==> src/rtl/gpia_input_byte_if.sv <==
// Register-bus bundle for the GPIA input byte: strobe/ack access port plus the interrupt line.
// Handshake: the master holds stb_i/we_i/adr_i/dat_i for each access cycle; the slave answers with ack_o
// exactly one cycle later, and dat_o is meaningful only while ack_o is high (no back-pressure).
interface gpia_input_byte_if;
  logic       stb_i;
  logic       we_i;
  logic [1:0] adr_i;
  logic [7:0] dat_i;
  logic [7:0] dat_o;
  logic       ack_o;
  logic       irq_o;

  modport slave (
    input  stb_i, we_i, adr_i, dat_i,
    output dat_o, ack_o, irq_o
  );

  modport master (
    output stb_i, we_i, adr_i, dat_i,
    input  dat_o, ack_o, irq_o
  );
endinterface

==> src/rtl/gpia_input_byte.sv <==
// GPIA input byte: synchronizes eight pins, latches enabled rise/fall edges into sticky
// write-1-to-clear flags, and raises a level interrupt while any flag is set.
module gpia_input_byte #(
  parameter int         SYNC_STAGES   = 2,  // legal range 2..4
  parameter logic [7:0] RISE_EN_RESET = 8'h00,
  parameter logic [7:0] FALL_EN_RESET = 8'h00
) (
  input  logic                     clk_i,
  input  logic                     res_i,
  input  logic [7:0]               pins_i,
  gpia_input_byte_if.slave         bus
);

  localparam logic [2:0] PRIME_CNT = 3'(SYNC_STAGES + 1);

  localparam logic [1:0] ADR_PINS    = 2'd0;
  localparam logic [1:0] ADR_EVENTS  = 2'd1;
  localparam logic [1:0] ADR_RISE_EN = 2'd2;
  localparam logic [1:0] ADR_FALL_EN = 2'd3;

  logic [SYNC_STAGES-1:0][7:0] sync_q, sync_d;
  logic [7:0] prev_q, prev_d;
  logic [7:0] events_q, events_d;
  logic [7:0] rise_en_q, rise_en_d;
  logic [7:0] fall_en_q, fall_en_d;
  logic [2:0] prime_q, prime_d;
  logic [7:0] dat_q, dat_d;
  logic       ack_q, ack_d;

  logic [7:0] s;
  logic       primed;
  logic [7:0] rise, fall, clr;
  logic       wr_acc, rd_acc;
  logic [7:0] rd_data;

  assign s      = sync_q[SYNC_STAGES-1];
  assign primed = (prime_q == PRIME_CNT);
  assign wr_acc = bus.stb_i & bus.we_i;
  assign rd_acc = bus.stb_i & ~bus.we_i;

  // Edges are suppressed until the chain and prev hold real pin samples, so pins
  // that are high out of reset never look like a rising edge.
  assign rise = s & ~prev_q & rise_en_q & {8{primed}};
  assign fall = ~s & prev_q & fall_en_q & {8{primed}};
  assign clr  = (wr_acc && bus.adr_i == ADR_EVENTS) ? bus.dat_i : 8'h00;

  always_comb begin
    rd_data = 8'h00;
    case (bus.adr_i)
      ADR_PINS:    rd_data = s;
      ADR_EVENTS:  rd_data = events_q;
      ADR_RISE_EN: rd_data = rise_en_q;
      ADR_FALL_EN: rd_data = fall_en_q;
      default:     rd_data = 8'h00;
    endcase
  end

  always_comb begin
    sync_d    = {sync_q[SYNC_STAGES-2:0], pins_i};
    prev_d    = s;
    prime_d   = primed ? prime_q : prime_q + 3'd1;
    // A new edge wins over a simultaneous clear of the same bit.
    events_d  = (events_q & ~clr) | rise | fall;
    rise_en_d = rise_en_q;
    fall_en_d = fall_en_q;
    ack_d     = bus.stb_i;
    dat_d     = rd_acc ? rd_data : dat_q;
    if (wr_acc && bus.adr_i == ADR_RISE_EN) rise_en_d = bus.dat_i;
    if (wr_acc && bus.adr_i == ADR_FALL_EN) fall_en_d = bus.dat_i;
  end

  always_ff @(posedge clk_i or negedge res_i) begin
    if (!res_i) begin
      sync_q    <= '0;
      prev_q    <= 8'h00;
      events_q  <= 8'h00;
      rise_en_q <= RISE_EN_RESET;
      fall_en_q <= FALL_EN_RESET;
      prime_q   <= 3'd0;
      dat_q     <= 8'h00;
      ack_q     <= 1'b0;
    end else begin
      sync_q    <= sync_d;
      prev_q    <= prev_d;
      events_q  <= events_d;
      rise_en_q <= rise_en_d;
      fall_en_q <= fall_en_d;
      prime_q   <= prime_d;
      dat_q     <= dat_d;
      ack_q     <= ack_d;
    end
  end

  assign bus.dat_o = dat_q;
  assign bus.ack_o = ack_q;
  assign bus.irq_o = |events_q;

endmodule

==> src/flat_wrapper.sv <==
// flat-port wrapper written by rule: the top's interface ports become plain ports
module gpia_input_byte_flat 
#(
  parameter int         SYNC_STAGES   = 2,                     
  parameter logic [7:0] RISE_EN_RESET = 8'h00,
  parameter logic [7:0] FALL_EN_RESET = 8'h00
)
  (clk_i, res_i, pins_i, bus_stb_i, bus_we_i, bus_adr_i, bus_dat_i, bus_dat_o, bus_ack_o, bus_irq_o);
  gpia_input_byte_if bus_i ();
  input  logic clk_i;
  input  logic res_i;
  input  logic [7:0] pins_i;
  input wire logic [$bits(bus_i.stb_i)-1:0] bus_stb_i;
  input wire logic [$bits(bus_i.we_i)-1:0] bus_we_i;
  input wire logic [$bits(bus_i.adr_i)-1:0] bus_adr_i;
  input wire logic [$bits(bus_i.dat_i)-1:0] bus_dat_i;
  output wire logic [$bits(bus_i.dat_o)-1:0] bus_dat_o;
  output wire logic [$bits(bus_i.ack_o)-1:0] bus_ack_o;
  output wire logic [$bits(bus_i.irq_o)-1:0] bus_irq_o;
  assign bus_i.stb_i = bus_stb_i;
  assign bus_i.we_i = bus_we_i;
  assign bus_i.adr_i = bus_adr_i;
  assign bus_i.dat_i = bus_dat_i;
  assign bus_dat_o = bus_i.dat_o;
  assign bus_ack_o = bus_i.ack_o;
  assign bus_irq_o = bus_i.irq_o;
  gpia_input_byte #(.SYNC_STAGES(SYNC_STAGES), .RISE_EN_RESET(RISE_EN_RESET), .FALL_EN_RESET(FALL_EN_RESET)) u_core (.clk_i(clk_i), .res_i(res_i), .pins_i(pins_i), .bus(bus_i));
endmodule
==> config.mk <==
export PLATFORM = ihp-sg13g2
export DESIGN_NAME = gpia_input_byte_flat
export DESIGN_NICKNAME = d
export VERILOG_FILES = /design/src/rtl/gpia_input_byte_if.sv /design/src/rtl/gpia_input_byte.sv /design/src/flat_wrapper.sv
export SDC_FILE = /design/constraint.sdc
export NUM_CORES = 1
export LEC_CHECK = 0
export BUFFER_PORTS_ARGS = -buffer_cell sg13g2_buf_2
export CORE_MARGIN = 25
export CORE_UTILIZATION = 40
export DETAILED_ROUTE_END_ITERATION = 10
export PLACE_DENSITY = 0.72
export SYNTH_ARGS = -nofsm -noshare
export SYNTH_HDL_FRONTEND = slang
export SYNTH_SLANG_ARGS = --single-unit
export TNS_END_PERCENT = 5
==> constraint.sdc <==
create_clock -name clk_i -period 1.4 [get_ports clk_i]
set_clock_uncertainty 0.15 [all_clocks]
set_input_delay 0.14 -clock clk_i [delete_from_list [all_inputs] [get_ports clk_i]]
set_output_delay 0.14 -clock clk_i [all_outputs]
set_load 0.05 [all_outputs]
### Word-level counts from Yosys, hierarchy flattened

Index checks and enable logic that the tools add are counted.

| word-level totals | value |
|---|---|
| bits in registers | 60 |
| latch bits | 0 |
| bits in writable memories | 0 |
| bits in read-only memories | 0 |
| input port bits | 22 |
| output and inout port bits | 10 |
| logic and storage cells | 36 |
| memories kept | 0 |

| cells by class | value |
|---|---|
| $add $sub $neg | 1 |
| multiply operators | 0 |
| divide/modulo/power cells | 0 |
| $lt $le $gt $ge | 0 |
| eq/ne operators | 4 |
| shift-type cells | 0 |
| mux-type cells | 2 |
| bitwise logic cells | 15 |
| reductions and logical operators | 5 |

Operator list:

| operator | count |
|---|---|
| $and 8x8->8 | 7 |
| $pmux 8 s4 | 1 |
| $not 8->8 | 3 |
| $or 8x8->8 | 2 |
| $mux 8 | 1 |
| $reduce_or 8->1 | 1 |
| $eq 2x2->1 const B | 2 |
| $add 3x1->3 const B | 1 |
| $eq 3x2->1 const B | 1 |
| $logic_and 1x1->1 | 3 |
| $and 1x1->1 | 2 |
| $eq 2x1->1 const B | 1 |
| $logic_not 2->1 | 1 |
| $not 1->1 | 1 |

### Depth between registers and ports, before layout

Gate-level depths: netlist of run 1.

| logic depth | value |
|---|---|
| word-level depth | 7 |
| mapped depth | 5 |
| mapped depth without buffers | 3 |

### Worst setup path before layout of run 1

OpenSTA, ideal clock, no wires.

| timing | value |
|---|---|
| path type | input to register |
| start point | input port bus_we_i |
| end point | register u_core.fall_en_q[7] |
| setup time | 0.118 ns |
| arrival time | 0.618 ns |
| required time | 1.132 ns |
| slack | 0.514 ns |
| stages on the path | 5 |
| path buffers | 2 |
| path through | and2_2 -> buf_8 -> nand3_1 -> buf_4 -> mux2_1 |

| between the ends | value |
|---|---|
| word-level cells in the longest chain between the ends | 2 |

RTL lines:

| what | line | RTL |
|---|---|---|
| start: declaration | flat_wrapper.sv:14 | `input wire logic [$bits(bus_i.we_i)-1:0] bus_we_i;` |
| $and 1x1->1 | gpia_input_byte.sv:38 | `assign wr_acc = bus.stb_i & bus.we_i;` |
| $logic_and 1x1->1 | gpia_input_byte.sv:69 | `if (wr_acc && bus.adr_i == ADR_FALL_EN) fall_en_d = bus.dat_i;` |
| end signal: assignment | gpia_input_byte.sv:87 | `fall_en_q <= fall_en_d;` |
| end: declaration | gpia_input_byte.sv:25 | `logic [7:0] fall_en_q, fall_en_d;` |

No other way between the ends.
A chain may end at the register's enable or synchronous reset.

### Worst setup path after layout of run 1

| timing | value |
|---|---|
| start point | register u_core.events_q[2] |
| end point | output port bus_irq_o |

| between the ends | value |
|---|---|
| word-level cells in the longest chain between the ends | 1 |

RTL lines:

| what | line | RTL |
|---|---|---|
| start: declaration | gpia_input_byte.sv:23 | `logic [7:0] events_q, events_d;` |
| start signal: assignment | gpia_input_byte.sv:85 | `events_q <= events_d;` |
| $reduce_or 8->1 | gpia_input_byte.sv:96 | `assign bus.irq_o = \|events_q;` |
| end: declaration | flat_wrapper.sv:19 | `output wire logic [$bits(bus_i.irq_o)-1:0] bus_irq_o;` |

No other way between the ends.

==> metrics.yaml, run 1 <==
critical_path:
  end_kind: "output port"
  rrSetupSlack_ns: 0.28
  crit_slowest_cell: "dfrbpq_1"
  worstPathMaxFanout: 3
  crit_required_ns: 1.11
  cp-start-kind: "flop"
  path_buf_inv: 1
  cpLargestDelayFamily: "simple AND/OR/NAND/NOR gates"
  crit_chain: "nor4_1, nand2_1, buf_2"
  critPathMaxStageDelay_ns: 0.19
  crit_arrival_ns: 0.97
  path_class: "flop to output port"
route:
  totalWireLength_mm: 7.08
  drc_errors: 0
  via_count: 1485
  viasPerCell: 6.27
  post_drt_wl_per_cell_um: 29.9
  dr.pass1.iters: 4
  drtAntennaViolNets: 0
  first_iter_violations: 60
die:
  n_tap_cell: 0
  die_h_um: 155
  row_count: 27
  pin_count: 32
  core_mm2: 0.0106
  die_w_um: 155
  start_util_pct: 41.2
  die-area_mm2: 0.0239
synth:
  avgSynthCellArea_um2: 28.4
  synthTopCellsByArea: "dfrbpq_1 67%, mux2_1 9.9%, mux4_1 7.0%"
  synth_cell_types: 18
  ys_seq_elements: 60
  synth_top_cell_area_share_pct: 67.1
  synthesis.instances: 154
  synth_top_cell_by_area: "dfrbpq_1"
  yosysSeqAreaShare_pct: 67.1
  yosys_warnings: 1
  synth_nets: 176
  syn-cell-area_mm2: 0.00438
global_routing:
  use_metal3_pct: 7.19
  gr-usage-metal2_pct: 11.1
  grt_pass1_vias: 1728
  use_metal4_pct: 0.0383
  grt_use_total_pct: 4.48
  antenna_found_initial: 0
  grt-ovfl-total: 0
  grt_max_degree: 17
  top_usage_layer: "Metal2"
  grt_pass1_wl_mm: 11.4
cells_and_area:
  seqCellArea_mm2: 0.00294
  nets: 257
  syn_to_final_growth_pct: 23.7
  diodes: 0
  fillers: 558
  final_core_util_pct: 50.9
  drive_above_1_share_pct: 23.6
  multiInputGateArea_mm2: 0.00133
timing:
  drv_fanout: 1
  period_share_pct: 89.9
  fin_setup_tns_ns: 0
  rsz0062_at_grt: "false"
  fin_crit_ns: 1.26
  setup_violations: 0
  timing.hold.ws_ns: 0.0411
  maxSlewHeadroom_pct: 88.9
  fmax_mhz: 794
  finalMaxSlewViolations: 0
  tightest_slew_ns: 0.280
  finalHoldViolCount: 0
  timing.final.ws_setup_ns: 0.141
placed_design:
  io_buffers: 31
  gp_congestion: 0.489
  place_ws_ns: 0.271
  dp_hpwl_mm: 5.14
power_and_ir_drop:
  power_density_mw_per_mm2: 825
  seq_power_share_pct: 59.4
  ir_drop_mv: 7.14
  switching_share_pct: 18.0
  combPwrFrac_pct: 10.8
  clkPwrFrac_pct: 29.8
  p_sw_w: 0.000802
  p_leak_nw: 370
  p_int_w: 0.00366
clock_tree:
  root_buffer: "buf_4"
  clockBufferDepth: 2
  cts_resized: 0
  htree_levels: 4
  clk_latency_ns: 0.32
  cts_tree: "built"
  numCtsBuffers: 17
  clock-sinks: 60
  path_clk_slew_ns: 0.03
flow_run:
  max_cap_viol_count: 0
run_status:
  violations: "fanout limit"
  outcome: "finished, violations left"
worst_hold_path:
  hold_class: "flop to flop"
[what timing repair did]
item | CTS | global route
hold endpoints to repair | 35 | 0
setup buffers | 0 | 0
hold buffers | 18 | 0
[state kept, by name, summed over array words and instances (netlist names)]
| signal | count |
|---|---|
| u_core.prime_q | 3 |
| u_core.fall_en_q | 8 |
| u_core.sync_d | 8 |
| u_core.prev_q | 8 |
| u_core.prev_d | 8 |
| u_core.bus.dat_o | 8 |
| u_core.events_q | 8 |
| u_core.bus.ack_o | 1 |
| u_core.rise_en_q | 8 |
[layer usage]
metal   wire length, µm  vias to the layer above
Metal5                0                        -
Metal4               45                        0
Metal3             3060                        8
Metal2             3970                      685
Metal1                -                      792
[cells in the final DEF, fill, tap and decap left out, types with 9 or more instances in the layout]
cell type / netlist / routed
buf_2: 0 / 36
mux2_1: 24 / 24
buf_1: 2 / 14
dfrbpq_1: 60 / 60
buf_8: 3 / 16
nand3b_1: 17 / 17
a21oi_1: 9 / 9
nand3_1: 11 / 11
dlygate4sd3_1: 0 / 18
[cell usage after synthesis (all sizes together)]
library cell,instances
nand2,2
nand3b,17
nor2,1
nand3,11
mux4,8
mux2,24
nor2b,2
a21o,8
dfrbpq,60
nor4,2
buf,6
a21oi,9
and2,1
o21ai,1
inv,2
[path summary, 6_finish.rpt]
check,startpoint,to,depth (start not counted)
setup reg to reg,u_core.prime_q[0],u_core.events_q[5],4
setup / recovery,u_core.events_q[2],bus_irq_o,3
min in group asynchronous,res_i,u_core.sync_d[12],2
max in group asynchronous,res_i,u_core.prev_d[1],4
hold / removal,u_core.sync_d[8],u_core.prev_d[0],0
hold reg to reg,u_core.sync_d[8],u_core.prev_d[0],0
[cell families (layout without fill, tap and decap cells)]
kind of cell    count (synthesis)  in the layout  synth area share, %
buf+inv                         8             91                 2.53
flops                          60             60                 67.1
compound gates                 18             18                 4.39
simple gates                   36             36                 9.03
mux                            32             32                 16.9
[metrics by stage]
| stage | cell area, µm² | power (W) | instances |
|---|---|---|---|
| 5_1_grt | 5410 | 0.00463 | 237 |
| 4_1_cts | 5410 | 0.00450 | 237 |
| 6_report | 5410 | 0.00446 | 237 |
| 3_3_place_gp | 4710 | 0.00312 | 198 |
| 2_1_floorplan | 4380 | 0.00296 | 154 |
| 3_5_place_dp | 4710 | 0.00313 | 198 |
[power by group through the flow]
| stage | registers (W) | logic (W) | clock network, W |
|---|---|---|---|
| 2_1_floorplan | 0.00276 | 0.000202 | 0 |
| 3_5_place_dp | 0.00267 | 0.000457 | 0 |
| 3_3_place_gp | 0.00267 | 0.000451 | 0 |
| 6_report | 0.00265 | 0.000483 | 0.00133 |
| 4_1_cts | 0.00265 | 0.000488 | 0.00136 |
| 5_1_grt | 0.00268 | 0.000520 | 0.00144 |
[cell type report]
| class | instances | area share (%) |
|---|---|---|
| Multi-Input combinational cell | 86 | 24.5 |
| Clock buffer | 17 | 7.24 |
| Sequential cell | 60 | 54.3 |
| Clock inverter | 4 | 0.402 |
| Timing Repair Buffer | 68 | 13.3 |
| Inverter | 2 | 0.201 |
(Power assumes the default switching activity.)
==> inputs of run 2 (changes only) <==
Settings changed: CTS_BUF_LIST set to sg13g2_buf_8 sg13g2_buf_16.
==> metrics.yaml, run 2 (synthesis results as in run 1) <==
power_and_ir_drop:
  ir_drop_mv: 9.16
  switching_share_pct: 17.5
  p_leak_nw: 360
  p_int_w: 0.00451
  seq_power_share_pct: 48.6
  combPwrFrac_pct: 8.8
  clkPwrFrac_pct: 42.6
  p_sw_w: 0.000958
  power_density_mw_per_mm2: 948
critical_path:
  worstPathMaxFanout: 3
  crit_required_ns: 1.11
  crit_arrival_ns: 0.99
  end_kind: "output port"
  cpLargestDelayFamily: "simple AND/OR/NAND/NOR gates"
  crit_chain: "nor4_1, nand2_1, buf_2"
  cp-start-kind: "flop"
  path_class: "flop to output port"
  critPathMaxStageDelay_ns: 0.22
  path_buf_inv: 1
  crit_slowest_cell: "nor4_1"
clock_tree:
  path_clk_slew_ns: 0.03
  clock-sinks: 60
  clk_latency_ns: 0.29
  htree_levels: 4
  root_buffer: "buf_8"
  cts_tree: "built"
  clockBufferDepth: 2
  numCtsBuffers: 17
  post-cts-setup-buffers: 0
  cts_resized: 0
  holdBufCountCts: 18
placed_design:
  place_area_mm2: 0.00471
  gp_congestion: 0.489
  io_buffers: 31
  dp_hpwl_mm: 5.14
cells_and_area:
  syn_to_final_growth_pct: 31.8
  final_cell_mix: "60 x dfrbpq_1, 36 x buf_2, 24 x mux2_1"
  nets: 257
  diodes: 0
  fillers: 523
  final_common_cell: "dfrbpq_1"
  final_core_util_pct: 54.3
  multiInputGateArea_mm2: 0.00133
  drive_above_1_share_pct: 23.6
  seqCellArea_mm2: 0.00294
  fin_area_mm2: 0.00577
timing:
  period_share_pct: 91.3
  setup_violations: 0
  finalHoldViolCount: 0
  finalMaxSlewViolations: 0
  maxSlewHeadroom_pct: 89.1
  fmax_mhz: 783
  rsz0062_at_grt: "false"
  timing.hold.ws_ns: 0.0377
  tightest_slew_ns: 0.274
  drv_fanout: 1
  fin_crit_ns: 1.28
  fin_setup_tns_ns: 0
global_routing:
  antenna_found_initial: 0
  grt-ovfl-total: 0
  grt_use_total_pct: 4.58
  grt_pass1_vias: 1743
  grt_pass1_wl_mm: 11.7
  grt_max_degree: 17
worst_hold_path:
  hold_class: "flop to flop"
die:
  start_util_pct: 41.2
  core_mm2: 0.0106
  die_w_um: 155
  die-area_mm2: 0.0239
  row_count: 27
  n_tap_cell: 0
  pin_count: 32
  die_h_um: 155
route:
  drc_errors: 0
  first_iter_violations: 68
  totalWireLength_mm: 7.27
  dr.pass1.iters: 4
  drtAntennaViolNets: 0
  viasPerCell: 6.37
  via_count: 1510
  post_drt_wl_per_cell_um: 30.7
run_status:
  violations: "fanout limit"
  outcome: "finished, violations left"
flow_run:
  max_cap_viol_count: 0
## run 2: final timing paths
check	endpoint	from	cells after the start	slack, ns
setup reg to reg	u_core.events_q[4]	u_core.prime_q[0]	4	0.31
hold / removal	u_core.prev_d[0]	u_core.sync_d[8]	0	0.04
hold reg to reg	u_core.prev_d[0]	u_core.sync_d[8]	0	0.04
setup / recovery	bus_irq_o	u_core.events_q[5]	3	0.12
max in group asynchronous	u_core.prev_d[1]	res_i	4	0.38
min in group asynchronous	u_core.sync_d[12]	res_i	2	0.31
## run 2: power groups by stage
stage                     combinational, W  sequential (W)  clock, W
final                             0.000483         0.00266   0.00233
after floorplan                   0.000202         0.00276         0
after CTS                         0.000489         0.00266   0.00236
after global routing              0.000520         0.00268   0.00244
after global placement            0.000451         0.00267         0
after detailed placement          0.000457         0.00267         0
## run 2: layout make-up
cell class / count / area share [%]
clock buffer: 17 / 13.0
sequential: 60 / 50.9
timing repair buffer: 68 / 12.5
inverter: 2 / 0.189
multi-input combinational: 86 / 23.0
clock inverter: 4 / 0.377
## run 2: layer usage
metal / wire length (µm) / track usage, % / up-vias
Metal1: - / - / 795
Metal2: 4150 / 11.6 / 707
Metal3: 3110 / 7.23 / 8
Metal4: 10 / 0 / 0
Metal5: 0 / 0 / -
## run 2: through the flow
step | std cells | power, W | setup slack, ns
after floorplan | 154 | 0.00296 | 0.514
after global placement | 198 | 0.00312 | 0.294
after detailed placement | 198 | 0.00313 | 0.271
after CTS | 237 | 0.00551 | 0.127
after global routing | 237 | 0.00564 | 0.0766
final | 237 | 0.00547 | 0.122
==> inputs of run 3 (changes only) <==
Settings changed: CORE_ASPECT_RATIO set to 1.4.
==> metrics.yaml, run 3 (synthesis results as in run 1) <==
clock_tree:
  numCtsBuffers: 17
  cts_tree: "built"
  htree_levels: 4
  clockBufferDepth: 2
  clock-sinks: 60
  clk_latency_ns: 0.29
  cts_resized: 0
  path_clk_slew_ns: 0.03
  root_buffer: "buf_8"
cells_and_area:
  final_core_util_pct: 54.5
  final_cell_mix: "60 x dfrbpq_1, 35 x buf_2, 24 x mux2_1"
  diodes: 0
  nets: 260
  drive_above_1_share_pct: 22.9
  final_common_cell: "dfrbpq_1"
  syn_to_final_growth_pct: 32.3
route:
  metal2_length_mm: 4.17
  dr.pass1.iters: 4
  via_count: 1526
  viasPerCell: 6.36
  drc_errors: 0
  post_drt_wl_per_cell_um: 30.4
  drtAntennaViolNets: 0
  wl_metal3_mm: 3.09
  first_iter_violations: 119
  metal4_length_um: 44
  totalWireLength_mm: 7.31
placed_design:
  gp_congestion: 0.482
  dp_hpwl_mm: 5.29
  place_ws_ns: 0.285
  io_buffers: 31
global_routing:
  grt_use_total_pct: 4.39
  grt_max_degree: 17
  antenna_found_initial: 0
  grt_pass1_vias: 1646
  grt_pass1_wl_mm: 11.5
  grt-ovfl-total: 0
die:
  row_count: 32
  die_h_um: 174
  n_tap_cell: 0
  die-area_mm2: 0.0241
  start_util_pct: 41.2
  pin_count: 32
  die_w_um: 138
  core_mm2: 0.0106
timing:
  drv_fanout: 1
  fin_crit_ns: 1.24
  tightest_slew_ns: 0.273
  rsz0062_at_grt: "false"
  finalHoldViolCount: 0
  timing.final.ws_setup_ns: 0.159
  maxSlewHeadroom_pct: 89.1
  fmax_mhz: 806
  finalMaxSlewViolations: 0
  setup_violations: 0
  period_share_pct: 88.7
  fin_setup_tns_ns: 0
run_status:
  outcome: "finished, violations left"
  violations: "fanout limit"
critical_path:
  crit_slowest_cell: "dlygate4sd3_1"
  end_kind: "flop"
  crit_required_ns: 1.42
  crit_arrival_ns: 1.26
  cpLargestDelayFamily: "buffers and inverters"
  worstPathMaxFanout: 6
  crit_chain: "dlygate4sd3_1, buf_2, and2_2, nand3_1, buf_2, mux2_1"
  critPathMaxStageDelay_ns: 0.34
  path_buf_inv: 3
  cp-start-kind: "input pin"
  crit_top_cell: "buf_2"
  path_class: "input pin to flop"
power_and_ir_drop:
  seq_power_share_pct: 48.7
  power_density_mw_per_mm2: 942
  ir_drop_mv: 3.75
  clkPwrFrac_pct: 42.4
  p_leak_nw: 358
  p_sw_w: 0.000947
  combPwrFrac_pct: 8.9
  p_int_w: 0.00451
  switching_share_pct: 17.4
flow_run:
  max_cap_viol_count: 0
worst_hold_path:
  hold_class: "flop to flop"
-- run 3: area by class of cell --
type,count,area [µm²]
Multi-Input combinational cell,86,1330
Sequential cell,60,2940
Clock inverter,4,21.8
Inverter,2,10.9
Timing Repair Buffer,71,742
Clock buffer,17,749
Fill cell,528,4830
-- run 3: per-layer routing --
layer / GRT usage (%) / vias to the layer above / share of wire [%]
Metal5: 0 / - / 0
Metal4: 0 / 0 / 0.60
Metal3: 6.72 / 11 / 42
Metal2: 11.3 / 714 / 57
Metal1: - / 801 / -
-- run 3: final timing paths --
kind	slack (ns)	from	cells after the start	endpoint
min in group asynchronous	0.27	res_i	2	u_core.prev_d[4]
max in group asynchronous	0.38	res_i	4	u_core.rise_en_q[2]
worst min-delay path	0.04	u_core.sync_d[12]	0	u_core.prev_d[4]
worst min register to register	0.04	u_core.sync_d[12]	0	u_core.prev_d[4]
worst max-delay path	0.16	bus_stb_i	6	u_core.fall_en_q[3]
worst max register to register	0.43	u_core.prime_q[0]	4	u_core.events_q[6]
-- run 3: power by group through the flow --
stage	registers [W]	logic [W]	clock network (W)
2_1_floorplan	0.00276	0.000202	0
3_3_place_gp	0.00267	0.000451	0
3_5_place_dp	0.00267	0.000457	0
4_1_cts	0.00266	0.000490	0.00234
5_1_grt	0.00268	0.000517	0.00242
6_report	0.00266	0.000484	0.00232
-- run 3: worst register-to-register path, stage delays in order, from the launching register on --
cell	delay (ns)
dfrbpq_1	0.22
nand3b_1	0.12
buf_1	0.16
a21oi_1	0.12
a21o_1	0.10
-- run 3: repair_timing --
item	in CTS	in global routing
hold endpoints to repair	35	0
setup buffers	0	0
hold buffers	18	0
-- run 3: per-stage QoR --
stage	power, W	hold slack, ns	std cells	cell area [µm²]
after detailed placement	0.00313	0.0350	201	4730
after global routing	0.00562	0.0473	240	5790
after floorplan	0.00296	0.0222	154	4380
after global placement	0.00312	0.0346	201	4730
after CTS	0.00549	0.0423	240	5790
final	0.00546	0.0419	240	5790
